The PDK used here is IHP SG13G2 with a modified .lib file: the timing, capacitance and power values were changed, while the .lef, .gds and wire RC files are unchanged. All results below are for the modified .lib, and differ from what the original PDK gives.

**config.mk**
```make
export PLATFORM = ihp-sg13g2
export DESIGN_NAME = sequence_encode
export DESIGN_NICKNAME = d
export VERILOG_FILES = /design/src/rtl/sequence_encode.sv
export SDC_FILE = /design/constraint.sdc
export NUM_CORES = 1
export LEC_CHECK = 0
export ABC_AREA = 1
export BUFFER_PORTS_ARGS = -buffer_cell sg13g2_buf_4
export CORE_AREA = 18 18 81 84
export DETAILED_ROUTE_END_ITERATION = 8
export DIE_AREA = 0 0 99 102
export LIB_FILES = /design/modified/sg13g2_stdcell_typ_1p20V_25C.lib
export PLACE_DENSITY = 0.53
export SETUP_SLACK_MARGIN = 0.5
export SLEW_MARGIN = 20
export SYNTH_ARGS = -nofsm -noshare
export SYNTH_HDL_FRONTEND = slang
export SYNTH_SLANG_ARGS = --single-unit
```
**constraint.sdc**
```tcl
create_clock -name clk -period 1.45 [get_ports clk]
set_input_delay 0.29 -clock clk [delete_from_list [all_inputs] [get_ports clk]]
set_output_delay 0.29 -clock clk [all_outputs]
set_load 0.05 [all_outputs]
```
**src/rtl/sequence_encode.sv**
```systemverilog
// rtl/sequence_encode.sv - ISO 14443-2 Type A PICC bit transmitter (Manchester D/E/F sequences, fc/16 subcarrier)
module sequence_encode #(
   parameter int BIT_TICKS       = 128,
   parameter int SUBCARRIER_HALF = 8
) (
   input  logic clk,
   input  logic rst_n,
   input  logic in_data_valid,
   input  logic in_data,
   output logic in_req,
   output logic lm_out,
   output logic busy,
   output logic tx_done
);

   localparam int CW = $clog2(BIT_TICKS);
   localparam int SB = $clog2(SUBCARRIER_HALF);

   typedef enum logic [1:0] {
      S_IDLE,
      S_SOC,
      S_DATA,
      S_EOC
   } state_t;

   state_t        state_q, state_d;
   logic [CW-1:0] cnt_q, cnt_d;
   logic          bit_q, bit_d;
   logic          lm_q, lm_d;
   logic          req_q, req_d;
   logic          busy_q, busy_d;
   logic          done_q, done_d;
   logic          last_tick;
   logic          first_half;
   logic          modulated;

   assign last_tick = (cnt_q == CW'(BIT_TICKS - 1));

   always_ff @(posedge clk or negedge rst_n) begin
      if (!rst_n) begin
         state_q <= S_IDLE;
         cnt_q   <= '0;
         bit_q   <= 1'b0;
         lm_q    <= 1'b0;
         req_q   <= 1'b0;
         busy_q  <= 1'b0;
         done_q  <= 1'b0;
      end else begin
         state_q <= state_d;
         cnt_q   <= cnt_d;
         bit_q   <= bit_d;
         lm_q    <= lm_d;
         req_q   <= req_d;
         busy_q  <= busy_d;
         done_q  <= done_d;
      end
   end

   // The tick counter wraps naturally at each bit boundary, so EOC exits with cnt already 0.
   always_comb begin
      state_d = state_q;
      cnt_d   = cnt_q + CW'(1);
      bit_d   = bit_q;
      case (state_q)
         S_IDLE: begin
            cnt_d = '0;
            if (in_data_valid) state_d = S_SOC;
         end
         S_SOC, S_DATA: begin
            if (last_tick) begin
               if (in_data_valid) begin
                  bit_d   = in_data;
                  state_d = S_DATA;
               end else begin
                  state_d = S_EOC;
               end
            end
         end
         S_EOC: begin
            if (last_tick) state_d = S_IDLE;
         end
         default: state_d = S_IDLE;
      endcase
   end

   // Outputs are decoded from next-state values so the registered lm_out lines up with cnt.
   always_comb begin
      first_half = ~cnt_d[CW-1];
      modulated  = 1'b0;
      case (state_d)
         S_SOC:   modulated = first_half;
         S_DATA:  modulated = bit_d ? first_half : ~first_half;
         default: modulated = 1'b0;
      endcase
      lm_d   = modulated & ~cnt_d[SB];
      busy_d = (state_d != S_IDLE);
      req_d  = ((state_q == S_SOC) || (state_q == S_DATA)) && last_tick && in_data_valid;
      done_d = (state_q == S_EOC) && last_tick;
   end

   assign lm_out  = lm_q;
   assign in_req  = req_q;
   assign busy    = busy_q;
   assign tx_done = done_q;

endmodule

```
**ihp-sg13g2_excerpts/config.mk**
```make
# From ihp-sg13g2/config.mk (excerpt)
# A value set with ?= is a default, which the design's own settings replace.
export DONT_USE_CELLS += \
sg13g2_lgcp_1 \
sg13g2_sighold \
sg13g2_slgcp_1 \
sg13g2_dfrbp_2
export IO_PLACER_V ?= Metal2
export IO_PLACER_H ?= Metal3
export CORE_MARGIN ?= 17.5
export PLACE_DENSITY ?= 0.65
export MIN_ROUTING_LAYER    ?= Metal2
export MAX_ROUTING_LAYER    ?= Metal5
```
**ihp-sg13g2_excerpts/tech.lef**
```lef
# From ihp-sg13g2/lef/sg13g2_tech.lef (excerpt)
LAYER Metal2
  TYPE ROUTING ;
  DIRECTION VERTICAL ;
  PITCH 0.48 ;
  WIDTH 0.20 ;
END Metal2
LAYER Metal3
  TYPE ROUTING ;
  DIRECTION HORIZONTAL ;
  PITCH 0.42 ;
  WIDTH 0.20 ;
END Metal3
LAYER Metal4
  TYPE ROUTING ;
  DIRECTION VERTICAL ;
  PITCH 0.48 ;
  WIDTH 0.20 ;
END Metal4
LAYER Metal5
  TYPE ROUTING ;
  DIRECTION HORIZONTAL ;
  PITCH 0.42 ;
  WIDTH 0.20 ;
END Metal5
# From ihp-sg13g2/lef/sg13g2_stdcell.lef (excerpt)
SITE CoreSite
  CLASS CORE ;
  SIZE 0.48 BY 3.78 ;
END CoreSite
```
**ihp-sg13g2_excerpts/setRC.tcl**
```tcl
# From ihp-sg13g2/setRC.tcl (excerpt)
# kohm/um and pF/um, for estimates until the routed wires are extracted.
set_layer_rc -layer Metal2 -resistance 2.53519E-03 -capacitance 1.69121E-04
set_layer_rc -layer Metal3 -resistance 1.54329E-03 -capacitance 1.82832E-04
set_layer_rc -layer Metal4 -resistance 6.31424E-04 -capacitance 1.66454E-04
set_layer_rc -layer Metal5 -resistance 6.84051E-04 -capacitance 8.57431E-05
set_wire_rc -signal -resistance 2.07259E-03 -capacitance 1.73072E-04
set_wire_rc -clock -resistance 2.48603E-03 -capacitance 1.44812E-04
```
**ihp-sg13g2_excerpts/modified/cells.lib**
```liberty
/* modified .lib: these are not the original PDK's values */
/* An excerpt, not the whole library; the values are the modified ones that the flow read. It holds,
   for a selection of cell families, the type with the most instances after synthesis of the first
   run. Some cells of the worst setup path after synthesis of the first run are included. Some of
   that path's arcs have their delay table, with only the index points near the path's slews and
   loads. Further tables are examples, with their first few index points only. Other cells,
   attributes and tables are omitted. */
/* /design/modified/sg13g2_stdcell_typ_1p20V_25C.lib (modified) */
library (sg13g2_stdcell_typ_1p20V_25C) {
  delay_model : table_lookup;
  capacitive_load_unit (1,pf);
  leakage_power_unit : "1pW";
  time_unit : "1ns";
  voltage_unit : "1V";
  input_threshold_pct_fall : 50;
  input_threshold_pct_rise : 50;
  nom_voltage : 1.2;
  output_threshold_pct_fall : 50;
  output_threshold_pct_rise : 50;
  slew_lower_threshold_pct_fall : 20;
  slew_lower_threshold_pct_rise : 20;
  slew_upper_threshold_pct_fall : 80;
  slew_upper_threshold_pct_rise : 80;
  power_lut_template (POWER_7x7ds1) {
    variable_1 : input_transition_time;
    variable_2 : total_output_net_capacitance;
  }
  lu_table_template (TIMING_DELAY_7x7ds1) {
    variable_1 : input_net_transition;
    variable_2 : total_output_net_capacitance;
  }
  power_lut_template (passive_POWER_7x1ds1) {
    variable_1 : input_transition_time;
  }
  cell (sg13g2_a21oi_1) {
    area : 9.072;
    cell_leakage_power : 167.136;
    pin (Y) {
      direction : "output";
      function : "!((A1*A2)+B1)";
      timing () {
        related_pin : "A1";
        timing_sense : negative_unate;
        timing_type : combinational;
        cell_rise (TIMING_DELAY_7x7ds1) {
          index_1 ("0.0186, 0.0966");
          index_2 ("0.001, 0.0234");
          values ( \
            "0.0525394, 0.200147", \
            "0.0813655, 0.236501" \
          );
        }
      }
    }
    pin (A1) {
      direction : "input";
      capacitance : 0.00319476;
    }
    pin (A2) {
      direction : "input";
      capacitance : 0.00323246;
    }
    pin (B1) {
      direction : "input";
      capacitance : 0.00305099;
    }
  }
  cell (sg13g2_and3_1) {
    area : 12.7008;
    cell_leakage_power : 192.127;
    pin (X) {
      direction : "output";
      function : "(A*B*C)";
      timing () {
        related_pin : "A";
        timing_sense : positive_unate;
        timing_type : combinational;
        cell_rise (TIMING_DELAY_7x7ds1) {
          index_1 ("0.0186, 0.0966");
          index_2 ("0.001, 0.0234");
          values ( \
            "0.0728193, 0.134061", \
            "0.098577, 0.160233" \
          );
        }
      }
    }
    pin (A) {
      direction : "input";
      capacitance : 0.00207929;
    }
    pin (B) {
      direction : "input";
      capacitance : 0.00206182;
    }
    pin (C) {
      direction : "input";
      capacitance : 0.00206843;
    }
  }
  cell (sg13g2_dfrbpq_1) {
    area : 48.9888;
    cell_leakage_power : 867.877;
    pin (Q) {
      direction : "output";
      function : "IQ";
      timing () {
        related_pin : "CLK";
        timing_sense : non_unate;
        timing_type : rising_edge;
        cell_rise (TIMING_DELAY_7x7ds1) {
          index_1 ("0.0186, 0.0966, 0.174");
          index_2 ("0.001, 0.0234, 0.039");
          values ( \
            "0.178196, 0.252574, 0.301954", \
            "0.221027, 0.29606, 0.345573", \
            "0.250289, 0.325185, 0.374685" \
          );
        }
      }
    }
    pin (CLK) {
      direction : "input";
      capacitance : 0.00276968;
      internal_power () {
        rise_power (passive_POWER_7x1ds1) {
          index_1 ("0.0186, 0.0966, 0.174");
          values ( \
            "0.00961072, 0.00927463, 0.0092976" \
          );
        }
      }
    }
    pin (D) {
      direction : "input";
      capacitance : 0.00141962;
    }
    pin (RESET_B) {
      direction : "input";
      capacitance : 0.00508666;
    }
    ff (IQ,IQN) {
      clear : "RESET_B'";
      clocked_on : "CLK";
      next_state : "D";
    }
  }
  cell (sg13g2_inv_1) {
    area : 5.4432;
    cell_leakage_power : 72.4537;
    pin (Y) {
      direction : "output";
      function : "!(A)";
      internal_power () {
        related_pin : "A";
        rise_power (POWER_7x7ds1) {
          index_1 ("0.0186, 0.0966");
          index_2 ("0.001, 0.0234");
          values ( \
            "0.00119951, 0.0015425", \
            "0.00119916, 0.00135157" \
          );
        }
      }
    }
    pin (A) {
      direction : "input";
      capacitance : 0.00217926;
    }
  }
  cell (sg13g2_inv_2) {
    area : 7.2576;
    pin (Y) {
      direction : "output";
      function : "!(A)";
      timing () {
        related_pin : "A";
        timing_sense : negative_unate;
        timing_type : combinational;
        cell_fall (TIMING_DELAY_7x7ds1) {
          index_1 ("0.0186, 0.0966, 0.174, 0.3294");
          index_2 ("0.001, 0.0468");
          values ( \
            "0.0157455, 0.0652169", \
            "0.0311385, 0.106697", \
            "0.0390956, 0.137583", \
            "0.0490788, 0.183707" \
          );
        }
      }
    }
    pin (A) {
      direction : "input";
      capacitance : 0.00431291;
    }
  }
  cell (sg13g2_nand2_1) {
    area : 7.2576;
    cell_leakage_power : 91.8075;
    pin (Y) {
      direction : "output";
      function : "!(A*B)";
    }
    pin (A) {
      direction : "input";
      capacitance : 0.00274163;
    }
    pin (B) {
      direction : "input";
      capacitance : 0.00282921;
    }
  }
  cell (sg13g2_nand4_1) {
    area : 10.8864;
    pin (Y) {
      direction : "output";
      function : "!(A*B*C*D)";
      timing () {
        related_pin : "A";
        timing_sense : negative_unate;
        timing_type : combinational;
        cell_fall (TIMING_DELAY_7x7ds1) {
          index_1 ("0.0186, 0.0966");
          index_2 ("0.001, 0.0234, 0.039");
          values ( \
            "0.0634278, 0.262193, 0.398174", \
            "0.092445, 0.299146, 0.435636" \
          );
        }
      }
    }
    pin (A) {
      direction : "input";
      capacitance : 0.00272748;
    }
    pin (B) {
      direction : "input";
      capacitance : 0.00285982;
    }
    pin (C) {
      direction : "input";
      capacitance : 0.00287762;
    }
    pin (D) {
      direction : "input";
      capacitance : 0.00284937;
    }
  }
  cell (sg13g2_nor2_1) {
    area : 7.2576;
    cell_leakage_power : 106.971;
    pin (Y) {
      direction : "output";
      function : "!(A+B)";
    }
    pin (A) {
      direction : "input";
      capacitance : 0.00237173;
    }
    pin (B) {
      direction : "input";
      capacitance : 0.00227687;
    }
  }
  cell (sg13g2_nor3_2) {
    area : 16.3296;
    pin (Y) {
      direction : "output";
      function : "!(A+B+C)";
      timing () {
        related_pin : "C";
        timing_sense : negative_unate;
        timing_type : combinational;
        cell_rise (TIMING_DELAY_7x7ds1) {
          index_1 ("0.0186, 0.0966");
          index_2 ("0.001, 0.0468, 0.078");
          values ( \
            "0.0560205, 0.306766, 0.472818", \
            "0.0841282, 0.342235, 0.509155" \
          );
        }
      }
    }
    pin (A) {
      direction : "input";
      capacitance : 0.00449256;
    }
    pin (B) {
      direction : "input";
      capacitance : 0.0044864;
    }
    pin (C) {
      direction : "input";
      capacitance : 0.00434604;
    }
  }
  cell (sg13g2_o21ai_1) {
    area : 9.072;
    cell_leakage_power : 169.698;
    pin (Y) {
      direction : "output";
      function : "!((A1+A2)*B1)";
      timing () {
        related_pin : "A2";
        timing_sense : negative_unate;
        timing_type : combinational;
        cell_rise (TIMING_DELAY_7x7ds1) {
          index_1 ("0.0186, 0.0966, 0.174, 0.3294");
          index_2 ("0.001, 0.0234");
          values ( \
            "0.0374296, 0.138473", \
            "0.0562543, 0.161275", \
            "0.0694669, 0.183549", \
            "0.0885286, 0.224955" \
          );
        }
      }
      internal_power () {
        related_pin : "B1";
        rise_power (POWER_7x7ds1) {
          index_1 ("0.0186, 0.0966, 0.174");
          index_2 ("0.001, 0.0234, 0.039");
          values ( \
            "0.00138091, 0.00179967, 0.00179346", \
            "0.00125586, 0.00160722, 0.00163899", \
            "0.00137676, 0.00148926, 0.00160045" \
          );
        }
      }
    }
    pin (A1) {
      direction : "input";
      capacitance : 0.00313554;
    }
    pin (A2) {
      direction : "input";
      capacitance : 0.00310676;
    }
    pin (B1) {
      direction : "input";
      capacitance : 0.00298496;
    }
  }
  cell (sg13g2_or4_1) {
    area : 14.5152;
    cell_leakage_power : 124.109;
    pin (X) {
      direction : "output";
      function : "(A+B+C+D)";
      timing () {
        related_pin : "A";
        timing_sense : positive_unate;
        timing_type : combinational;
        cell_rise (TIMING_DELAY_7x7ds1) {
          index_1 ("0.0186, 0.0966, 0.174");
          index_2 ("0.001, 0.0234, 0.039");
          values ( \
            "0.048636, 0.0987775, 0.130591", \
            "0.0796536, 0.129685, 0.161509", \
            "0.101087, 0.152008, 0.183716" \
          );
        }
      }
    }
    pin (A) {
      direction : "input";
      capacitance : 0.00271724;
    }
    pin (B) {
      direction : "input";
      capacitance : 0.00262201;
    }
    pin (C) {
      direction : "input";
      capacitance : 0.00258761;
    }
    pin (D) {
      direction : "input";
      capacitance : 0.0025014;
    }
  }
  cell (sg13g2_xnor2_1) {
    area : 14.5152;
    cell_leakage_power : 243.459;
    pin (Y) {
      direction : "output";
      function : "!(A^B)";
      timing () {
        related_pin : "A";
        timing_sense : non_unate;
        timing_type : combinational;
        cell_rise (TIMING_DELAY_7x7ds1) {
          index_1 ("0.0186, 0.0966");
          index_2 ("0.001, 0.0234");
          values ( \
            "0.0462367, 0.158453", \
            "0.0696471, 0.185796" \
          );
        }
      }
    }
    pin (A) {
      direction : "input";
      capacitance : 0.00640884;
    }
    pin (B) {
      direction : "input";
      capacitance : 0.00580067;
    }
  }
}
```
# results with the modified .lib
# Use of the excerpt's cells after synthesis of the first run
# lib_cell count area_um2
set synth_cells_by_type {}
lappend synth_cells_by_type {inv_1 18 98.0}
lappend synth_cells_by_type {dfrbpq_1 14 685.8}
lappend synth_cells_by_type {o21ai_1 10 90.7}
lappend synth_cells_by_type {nand2_1 4 29.0}
lappend synth_cells_by_type {nor2_1 4 29.0}
lappend synth_cells_by_type {and3_1 3 38.1}
lappend synth_cells_by_type {or4_1 2 29.0}
lappend synth_cells_by_type {nand4_1 2 21.8}
lappend synth_cells_by_type {a21oi_1 2 18.1}
lappend synth_cells_by_type {inv_2 2 14.5}
lappend synth_cells_by_type {nor3_2 1 16.3}
lappend synth_cells_by_type {xnor2_1 1 14.5}
lappend synth_cells_by_type {{other types (5)} 10 94.3}
lappend synth_cells_by_type {total 73 1179.4}

# Cell delays on the worst setup path before layout of the first run
# OpenSTA, ideal clock, no wires.
dict set report synth_path_start {
  kind {register to register}
  launch_clk_at_ns 0.0000
}
# lib_cell arc edge_in_out input_slew_ns load_pF arc_delay_ns t_out_ns
set synth_path_arcs {}
lappend synth_path_arcs {dfrbpq_1 CLK->Q rise->rise 0.0000 0.0123 0.2053 0.2053}
lappend synth_path_arcs {nand2_2 B->Y rise->fall 0.0688 0.0095 0.0766 0.2819}
lappend synth_path_arcs {nor3_2 C->Y fall->rise 0.0525 0.0050 0.0903 0.3722}
lappend synth_path_arcs {nand4_1 A->Y rise->fall 0.0880 0.0131 0.2008 0.5730}
lappend synth_path_arcs {o21ai_1 A2->Y fall->rise 0.2024 0.0104 0.1226 0.6956}
lappend synth_path_arcs {inv_2 A->Y rise->fall 0.1028 0.0029 0.0350 0.7306}
lappend synth_path_arcs {o21ai_1 A2->Y fall->rise 0.0230 0.0044 0.0538 0.7845}
lappend synth_path_arcs {inv_2 A->Y rise->fall 0.0514 0.0046 0.0269 0.8114}
lappend synth_path_arcs {nor2_2 A->Y fall->rise 0.0174 0.0031 0.0547 0.8661}
lappend synth_path_arcs {o21ai_1 B1->Y rise->fall 0.0398 0.0022 0.0266 0.8927}
lappend synth_path_arcs {nor2_1 B->Y fall->rise 0.0218 0.0014 0.0470 0.9396}
dict set report synth_capture {
  arrival_ns 0.9396
  t_required_ns 1.3106
  slack_ns 0.3710
}

# results with the modified .lib
==> summary.txt, run 1 <==
Clock network
  • Clock Sinks: 14
  • Max Root-Sink Buffers: 2
  • Total CTS buffers: 3
  • Clock transition at the registers of the reported paths: 0.09 ns
  • CTS Root Cell: buf_2
  • Post-CTS Hold Buffers: 0
  • Htree depth: 1
  • Clock Latency Late Sink: 0.20 ns
  • CTS tree: built

Placement
  • Detailed Place HPWL: 1260 um
  • Placement Setup Slack: 0.182 ns
  • Port bufs: 7
  • GPL Wtd Cong: 0.436
  • Area after DPL: 1290 um2

Critical path
  • CP Launch Type: register
  • Cells on worst reg2reg path: 9
  • Delay-heaviest family, CP: simple AND/OR/NAND/NOR gates
  • Slowest Stage Delay on Critical Path: 0.25 ns
  • WP buf/inv: 3
  • CP Max Fanout: 3
  • WS Path Type: register to register
  • WP data arrival: 1.26 ns
  • R2r endpoint: lm_out
  • Slowest CP cell: dfrbpq_2
  • R2R setup slack: 0.26 ns
  • RR Startpoint: cnt_q[0]
  • CP Cell Sequence: buf_2 > and3_1 > nand4_1 > buf_1 > nand2_1 > and3_2 > inv_1 > o21ai_1 > nor2_2
  • CP Capture Type: register
  • Worst EP required: 1.53 ns

Cells and area
  • Final nets: 106
  • P&R area growth vs syn: 24.3%
  • ANT cells: 0
  • Fin area: 1470 um2
  • Fraction of layout cells with a size suffix above 1: 27.0%
  • Fillers: 257
  • Util after Layout: 36.6%

Routing
  • Post-DR wirelength/cell: 19.1 um
  • DRC Markers: 0
  • DRT Pass-1 Iters: 4
  • Routed WL: 1910 um
  • Via count: 556
  • DRT iter0 DRCs: 30
  • ANT nets after route: 0
  • Via density: 5.56

Timing
  • Post-layout worst setup margin: 0.264 ns
  • Setup_tns: 0 ns
  • Fin. Hold Viols: 0
  • Pins over their fanout limit: 0
  • Final Setup Violations: 0
  • Period utilization: 81.8%
  • Worst-Margin Slew: 0.266 ns
  • Rel. slew slack: 89.4%
  • Count of pins over their slew limit: 0
  • Achievable clock frequency: 0.843 GHz
  • Tmin final: 1.19 ns
  • RSZ-0062 raised after global routing: yes
  • Clock skew: 0.00221 ns

Floorplan
  • Tapcells: 0
  • DIE WIDTH: 99 um
  • # rows: 17
  • IO Pins: 8
  • DIE HEIGHT: 102 um
  • Core box area: 4010 um2
  • Initial core utilization: 29.4%
  • Die ar.: 10100 um2

Synthesis
  • Yosys warns: 1
  • Post-synth top area share: 58.2%
  • Synthesized flop and latch total: 14
  • Mapped Area: 1180 um2
  • Top post-synthesis cells by count: 18 x inv_1, 14 x dfrbpq_1, 10 x o21ai_1
  • Count leader, synth: inv_1
  • Synth area leaders: dfrbpq_1 58%, inv_1 8.3%, o21ai_1 7.7%, and3_1 3.2%, nand2_1 2.5%
  • Top_reg_cell synth: dfrbpq_1
  • Synth cell types: 17
  • Syn Inst Count: 73
  • Syn Area/Cell: 16.2 um2
  • Yosys top cell by area: dfrbpq_1
  • Post-synthesis sequential area ratio: 58.2%
  • Post-Syn Nets: 77

Power
  • Worst VDD drop: 3.15 mV
  • PwrDens: 764 nW/um2
  • Static Leak: 269 nW
  • Tot Pwr: 1.12 mW

Hold path
  • Worst Hold Class: input pin to register
  • Worst Hold Path EP: state_q[0]
  • Hold_sp: in_data_valid
  • Hold Crit Depth: 2

Global route
  • Global-route wire length before repair: 3230 um
  • Gr ovfl total: 0
  • Vias in the first global route: 551
  • Largest net degree at the start of global routing: 9
  • Total global routing track utilization: 2.85%
  • Antenna violations before repair: 0

Job
  • Max-cap viol count: 0

Status
  • Status: completed
## repair_timing
| item | in CTS | in global routing |
|---|---|---|
| gates resized for setup | 3 | 8 |
| setup buffers | 10 | 6 |
| pin swaps | 7 | 5 |
| endpoints found under the setup margin | 7 | 10 |
## layout by cell type, fill, tap and decap left out
cell type	netlist	layout
a21oi_1	2	2
and3_1	3	2
and3_2	0	1
buf_1	0	12
buf_2	0	8
buf_4	0	7
dfrbpq_1	14	12
dfrbpq_2	0	2
inv_1	18	18
inv_2	2	2
nand2_1	4	4
nand2_2	1	1
nand2b_1	2	2
nand3_1	3	3
nand4_1	2	2
nor2_1	4	2
nor2_2	1	3
nor3_1	3	1
nor3_2	1	3
o21ai_1	10	10
or4_1	2	2
xnor2_1	1	1
## through the flow
step	instances	hold WS [ns]
3_3_place_gp	81	0.295
2_1_floorplan	73	0.273
5_1_grt	100	0.275
3_5_place_dp	81	0.299
4_1_cts	94	0.272
6_report	100	0.286
## how the worst max path moves through the flow
stage,from,end,slack [ns],cells past startpoint
floorplan,cnt_q[0],lm_out,0.38,10
global placement,cnt_q[0],lm_out,0.20,7
detailed placement,cnt_q[0],lm_out,0.18,10
CTS,cnt_q[0],lm_out,0.22,9
global route,cnt_q[3],lm_out,0.15,11
finish,cnt_q[0],lm_out,0.26,9
## routing by layer
layer / share of wire [%] / GRT usage, % / wire [um]
Metal2: 59 / 7.57 / 1120
Metal3: 39 / 4.16 / 743
Metal4: 2.0 / 0 / 39
Metal5: 0 / 0 / 0
## flip-flops by register name (all words and copies together) (netlist names)
name	flops
bit_q	1
busy	1
lm_out	1
cnt_q	7
tx_done	1
in_req	1
state_q	2
## power by group
part           switching [mW]  internal (mW)  total [mW]
clock network          0.0716         0.0346       0.106
logic                   0.208          0.137       0.345
registers              0.0520          0.617       0.669
total                   0.332          0.788        1.12
## worst register-to-register path, delay by kind of cell, from the launching register on
kind / cells / stage delay, ns
compound gates: 1 / 0.06
flops: 1 / 0.25
simple gates: 5 / 0.48
buf+inv: 3 / 0.28
## final cells by class
class	count	area [um2]	share of cell area, %
flip-flops and latches	14	689	47.0
multi-input cells	39	403	27.5
repair buffers	24	234	16.0
inverters	20	112	7.67
clock buffers	3	27.2	1.86
## kinds of logic (layout without fill, tap and decap cells)
group           after synthesis  after routing  synth area share [%]
compound gates               12             12                  9.23
xor+xnor                      1              1                  1.23
buf+inv                      20             47                  9.54
flops                        14             14                  58.2
simple gates                 26             26                  21.8
Power figures use the tool's default switching activity.
==> run 2: changes to the inputs <==
--- a/config.mk
+++ b/config.mk
@@ -11,7 +11,7 @@
 export DETAILED_ROUTE_END_ITERATION = 8
 export DIE_AREA = 0 0 99 102
 export LIB_FILES = /design/modified/sg13g2_stdcell_typ_1p20V_25C.lib
-export PLACE_DENSITY = 0.53
+export PLACE_DENSITY = 0.54
 export SETUP_SLACK_MARGIN = 0.5
 export SLEW_MARGIN = 20
 export SYNTH_ARGS = -nofsm -noshare
==> constraint.sdc (replaced) <==
create_clock -name clk -period 1.05 [get_ports clk]
set_input_delay 0.21 -clock clk [delete_from_list [all_inputs] [get_ports clk]]
set_output_delay 0.21 -clock clk [all_outputs]
set_load 0.05 [all_outputs]
# results with the modified .lib
==> summary.txt, run 2 (synthesis results as in run 1) <==
Status
  • Status: finished with violations
  • Failing checks: setup timing

Power
  • Switch share: 30.1%
  • Combinational Power Share: 35.4%
  • Clock share of power: 9.6%
  • Switch Pwr: 511 uW
  • PwrDens: 1030 nW/um2
  • Internal power: 1.18 mW
  • Worst VDD drop: 4.26 mV
  • Fraction of power consumed by sequential logic: 55.0%
  • Static Leak: 250 nW

Clock network
  • Clock Sinks: 14
  • Htree depth: 1
  • Clock transition at the registers of the reported paths: 0.09 ns
  • Total CTS buffers: 3
  • Clock Latency Late Sink: 0.20 ns
  • CTS tree: built
  • Max Root-Sink Buffers: 2
  • CTS Root Cell: buf_2
  • Post-CTS Hold Buffers: 0

Routing
  • Via density: 5.07
  • DRT iter0 DRCs: 34
  • Post-DR wirelength/cell: 16.9 um
  • Via count: 593
  • DRT Pass-1 Iters: 4
  • Routed WL: 1980 um
  • ANT nets after route: 0
  • DRC Markers: 0

Timing
  • Final Setup Violations: 8
  • Post-layout worst setup margin: -0.159 ns
  • Rel. slew slack: 92.8%
  • Pins over their fanout limit: 0
  • Clock skew: 0.00168 ns
  • Period utilization: 115%
  • RSZ-0062 raised after global routing: yes
  • Tmin final: 1.21 ns
  • Count of pins over their slew limit: 0
  • Achievable clock frequency: 0.827 GHz
  • Worst-Margin Slew: 0.180 ns
  • Fin. Hold Viols: 0
  • Hold slack: 0.242 ns

Placement
  • Detailed Place HPWL: 1410 um
  • Port bufs: 7
  • GPL Wtd Cong: 0.450
  • Inst Count DP: 96

Hold path
  • Worst Hold Class: input pin to async pin

Cells and area
  • ANT cells: 0
  • Top reg by flops: cnt_q
  • Finished Layout Cells: 117
  • Fraction of layout cells with a size suffix above 1: 29.1%
  • Fillers: 263
  • Reg area: 695 um2
  • Max reg flops: 7
  • Largest registers: cnt_q x7, state_q x2
  • Final nets: 122
  • Multi-input gate area: 410 um2
  • P&R area growth vs syn: 39.4%
  • Most frequent cells in the layout: 29 x buf_1, 15 x inv_1, 10 x o21ai_1, 9 x dfrbpq_1, 8 x buf_2
  • Most common cell after layout, fill and taps aside: buf_1

Critical path
  • R2r endpoint: bit_q
  • RR Startpoint: cnt_q[0]
  • R2R setup slack: -0.16 ns
  • Cells on worst reg2reg path: 8
  • Worst EP required: 1.13 ns
  • WS Path Type: register to register
  • CP Max Fanout: 3
  • WP data arrival: 1.29 ns
  • CP Capture Type: register
  • CP Launch Type: register

Global route
  • Gr ovfl total: 0
  • Vias in the first global route: 572
  • Total global routing track utilization: 2.89%
  • Antenna violations before repair: 0
  • Global-route wire length before repair: 3230 um
  • Largest net degree at the start of global routing: 9

Floorplan
  • Tapcells: 0
  • IO Pins: 8
  • Initial core utilization: 29.4%
  • DIE HEIGHT: 102 um
  • Core box area: 4010 um2
  • DIE WIDTH: 99 um
  • Die ar.: 10100 um2
  • # rows: 17

Job
  • Max-cap viol count: 0
==> run 2: cell types whose count changed in the layout (fill, tap and decap cells not counted), sizes merged <==
| cell | before | now |
|---|---|---|
| buf | 27 | 44 |
==> run 2: area by class of cell <==
class	instances	share of cell area (%)
flip-flops and latches	14	42.3
clock buffers	4	2.10
inverters	20	7.17
multi-input cells	39	24.9
repair buffers	40	23.5
==> run 2: worst max-delay path by stage <==
| stage | startpoint | to | slack [ns] |
|---|---|---|---|
| final | cnt_q[0] | bit_q | -0.16 |
| after detailed placement | cnt_q[1] | lm_out | -0.11 |
| after global routing | cnt_q[1] | lm_out | -0.28 |
| after CTS | cnt_q[1] | lm_out | -0.09 |
| after global placement | cnt_q[1] | lm_out | -0.04 |
| after floorplan | cnt_q[1] | lm_out | -0.02 |
==> run 2: routing by layer <==
layer	GRT usage [%]	routed length [um]	vias up
Metal1	-	-	331
Metal2	7.33	1120	256
Metal3	4.50	837	6
Metal4	0	18	0
Metal5	0	0	-
==> run 2: critical path, stage by stage (launching register included) <==
cell      delay, ns
dfrbpq_2       0.25
buf_1          0.08
buf_2          0.08
and3_1         0.10
nand4_1        0.13
or4_1          0.18
o21ai_1        0.09
buf_1          0.10
buf_1          0.07
==> run 2: metrics by stage <==
step                setup TNS (ns)  util (%)  total power, mW  cell area, um2  worst slack, ns
floorplan                  -0.0179         -             1.21            1190          -0.0179
global placement           -0.0442      35.1             1.39            1410          -0.0442
detailed placement          -0.117      35.1             1.39            1410           -0.111
CTS                         -0.235      39.5             1.64            1580          -0.0899
global route                 -1.72      41.0             1.82            1640           -0.276
finish                      -0.716      41.0             1.69            1640           -0.159
==> run 2: timing repair <==
item                       4_1_cts  5_1_grt
gates cloned                     0        0
setup endpoints to repair       18       18
pin swaps                        4        5
resized for setup               10        8
setup buffers                   12        5
==> run 2: power groups by stage <==
stage	sequential [mW]	combinational (mW)	clock [mW]
2_1_floorplan	0.956	0.257	0
3_3_place_gp	0.940	0.448	0
3_5_place_dp	0.942	0.449	0
4_1_cts	0.928	0.540	0.168
5_1_grt	0.947	0.681	0.189
6_report	0.932	0.601	0.162
==> run 3: changes to the inputs <==
--- a/config.mk
+++ b/config.mk
@@ -7,9 +7,10 @@
 export LEC_CHECK = 0
 export ABC_AREA = 1
 export BUFFER_PORTS_ARGS = -buffer_cell sg13g2_buf_4
-export CORE_AREA = 18 18 81 84
+export CORE_AREA = 20 20 83 86
 export DETAILED_ROUTE_END_ITERATION = 8
-export DIE_AREA = 0 0 99 102
+export DIE_AREA = 0 0 103 106
+export GPL_TIMING_DRIVEN = 0
 export LIB_FILES = /design/modified/sg13g2_stdcell_typ_1p20V_25C.lib
 export PLACE_DENSITY = 0.54
 export SETUP_SLACK_MARGIN = 0.5
# results with the modified .lib
==> summary.txt, run 3 (synthesis results as in run 1) <==
Timing
  • Clock skew: 0.0192 ns
  • Achievable clock frequency: 0.808 GHz
  • Period utilization: 118%
  • Worst-Margin Slew: 0.204 ns
  • Post-layout worst setup margin: -0.187 ns
  • Rel. slew slack: 91.9%
  • Hold slack: 0.171 ns
  • Pins over their fanout limit: 0
  • RSZ-0062 raised after global routing: yes
  • Count of pins over their slew limit: 0
  • Final Setup Violations: 7
  • Fin. Hold Viols: 0
  • Tmin final: 1.24 ns

Power
  • PwrDens: 1050 nW/um2
  • Tot Pwr: 1.67 mW
  • Static Leak: 236 nW
  • Worst VDD drop: 6.92 mV

Hold path
  • Worst Hold Class: input pin to register

Critical path
  • CP Max Fanout: 4
  • R2R setup slack: -0.19 ns
  • WS Path Type: register to register
  • CP Launch Type: register
  • WP data arrival: 1.32 ns
  • CP Capture Type: register
  • Worst EP required: 1.13 ns

Clock network
  • Htree depth: 1
  • Clock Latency Late Sink: 0.21 ns
  • Post-CTS Hold Buffers: 0
  • CTS Root Cell: buf_2
  • Max Root-Sink Buffers: 2
  • Clock transition at the registers of the reported paths: 0.10 ns
  • Clock Sinks: 14
  • Total CTS buffers: 3
  • CTS tree: built

Floorplan
  • DIE WIDTH: 103 um
  • Core box area: 3770 um2
  • Die ar.: 10900 um2
  • DIE HEIGHT: 106 um
  • IO Pins: 8
  • Initial core utilization: 31.2%
  • Tapcells: 0
  • # rows: 16

Global route
  • Total global routing track utilization: 2.98%
  • Gr ovfl total: 0
  • Antenna violations before repair: 0
  • Largest net degree at the start of global routing: 9
  • Vias in the first global route: 589
  • Global-route wire length before repair: 3490 um

Routing
  • ANT nets after route: 0
  • DRC Markers: 0
  • Via density: 5.54
  • Routed WL: 2230 um
  • DRT Pass-1 Iters: 4
  • DRT iter0 DRCs: 24
  • Via count: 598
  • Post-DR wirelength/cell: 20.6 um

Cells and area
  • Final nets: 113
  • P&R area growth vs syn: 35.1%
  • Most common cell after layout, fill and taps aside: buf_1
  • Fraction of layout cells with a size suffix above 1: 29.6%
  • Util after Layout: 42.2%
  • ANT cells: 0
  • Largest registers: cnt_q x7, state_q x2
  • Most frequent cells in the layout: 20 x buf_1, 15 x inv_1, 10 x o21ai_1, 8 x dfrbpq_1
  • Top reg by flops: cnt_q
  • Max reg flops: 7

Placement
  • Port bufs: 7
  • GPL Wtd Cong: 0.453
  • Placement Setup Slack: -0.257 ns
  • Detailed Place HPWL: 1350 um

Status
  • Failing checks: setup timing
  • Status: finished with violations

Job
  • Max-cap viol count: 0
-- run 3: per-stage QoR --
stage | area (um2) | setup TNS, ns | std cells
floorplan | 1190 | -0.0179 | 73
global placement | 1290 | -0.216 | 80
detailed placement | 1300 | -0.353 | 82
CTS | 1560 | -0.273 | 106
global route | 1590 | -1.11 | 108
finish | 1590 | -0.522 | 108
-- run 3: final cells by class --
class	instances	area, um2
timing repair buffer	31	341
sequential	14	697
clock buffer	4	34.5
inverter	20	122
fill	233	2180
multi-input combinational	39	399
-- run 3: path summary, 6_finish.rpt --
check	start	end	depth (start not counted)
min in group asynchronous	rst_n	lm_out	2
max in group asynchronous	rst_n	tx_done	2
worst max-delay path	cnt_q[3]	lm_out	11
worst min register to register	bit_q	bit_q	2
worst max register to register	cnt_q[3]	lm_out	11
worst min-delay path	in_data	bit_q	3
-- run 3: critical path, cell delays in order, from the launching register on --
cell,delay (ns)
dfrbpq_2,0.26
inv_1,0.04
nor3_2,0.13
nand4_1,0.14
buf_4,0.14
o21ai_1,0.10
o21ai_1,0.09
o21ai_1,0.04
inv_2,0.03
nor2_2,0.05
o21ai_1,0.03
nor2_1,0.06
-- run 3: what timing repair did --
| action | CTS | global route |
|---|---|---|
| endpoints found under the setup margin | 26 | 18 |
| hold endpoints to repair | 0 | 0 |
| gates resized for setup | 11 | 6 |
| setup buffers | 20 | 2 |
| pin swaps | 8 | 7 |
-- run 3: report_power, final --
group / switching [mW] / internal, mW / total (mW)
Sequential: 0.0744 / 0.859 / 0.933
Clock: 0.104 / 0.0564 / 0.161
Combinational: 0.329 / 0.244 / 0.573
Total: 0.507 / 1.16 / 1.67
-- run 3: metal layers --
| layer | wire length (um) | vias to the layer above | share of wire [%] | global-route usage (%) |
|---|---|---|---|---|
| Metal1 | - | 314 | - | - |
| Metal2 | 1270 | 267 | 57 | 7.77 |
| Metal3 | 876 | 17 | 39 | 4.48 |
| Metal4 | 84 | 0 | 3.8 | 0.184 |
| Metal5 | 0 | - | 0 | 0 |
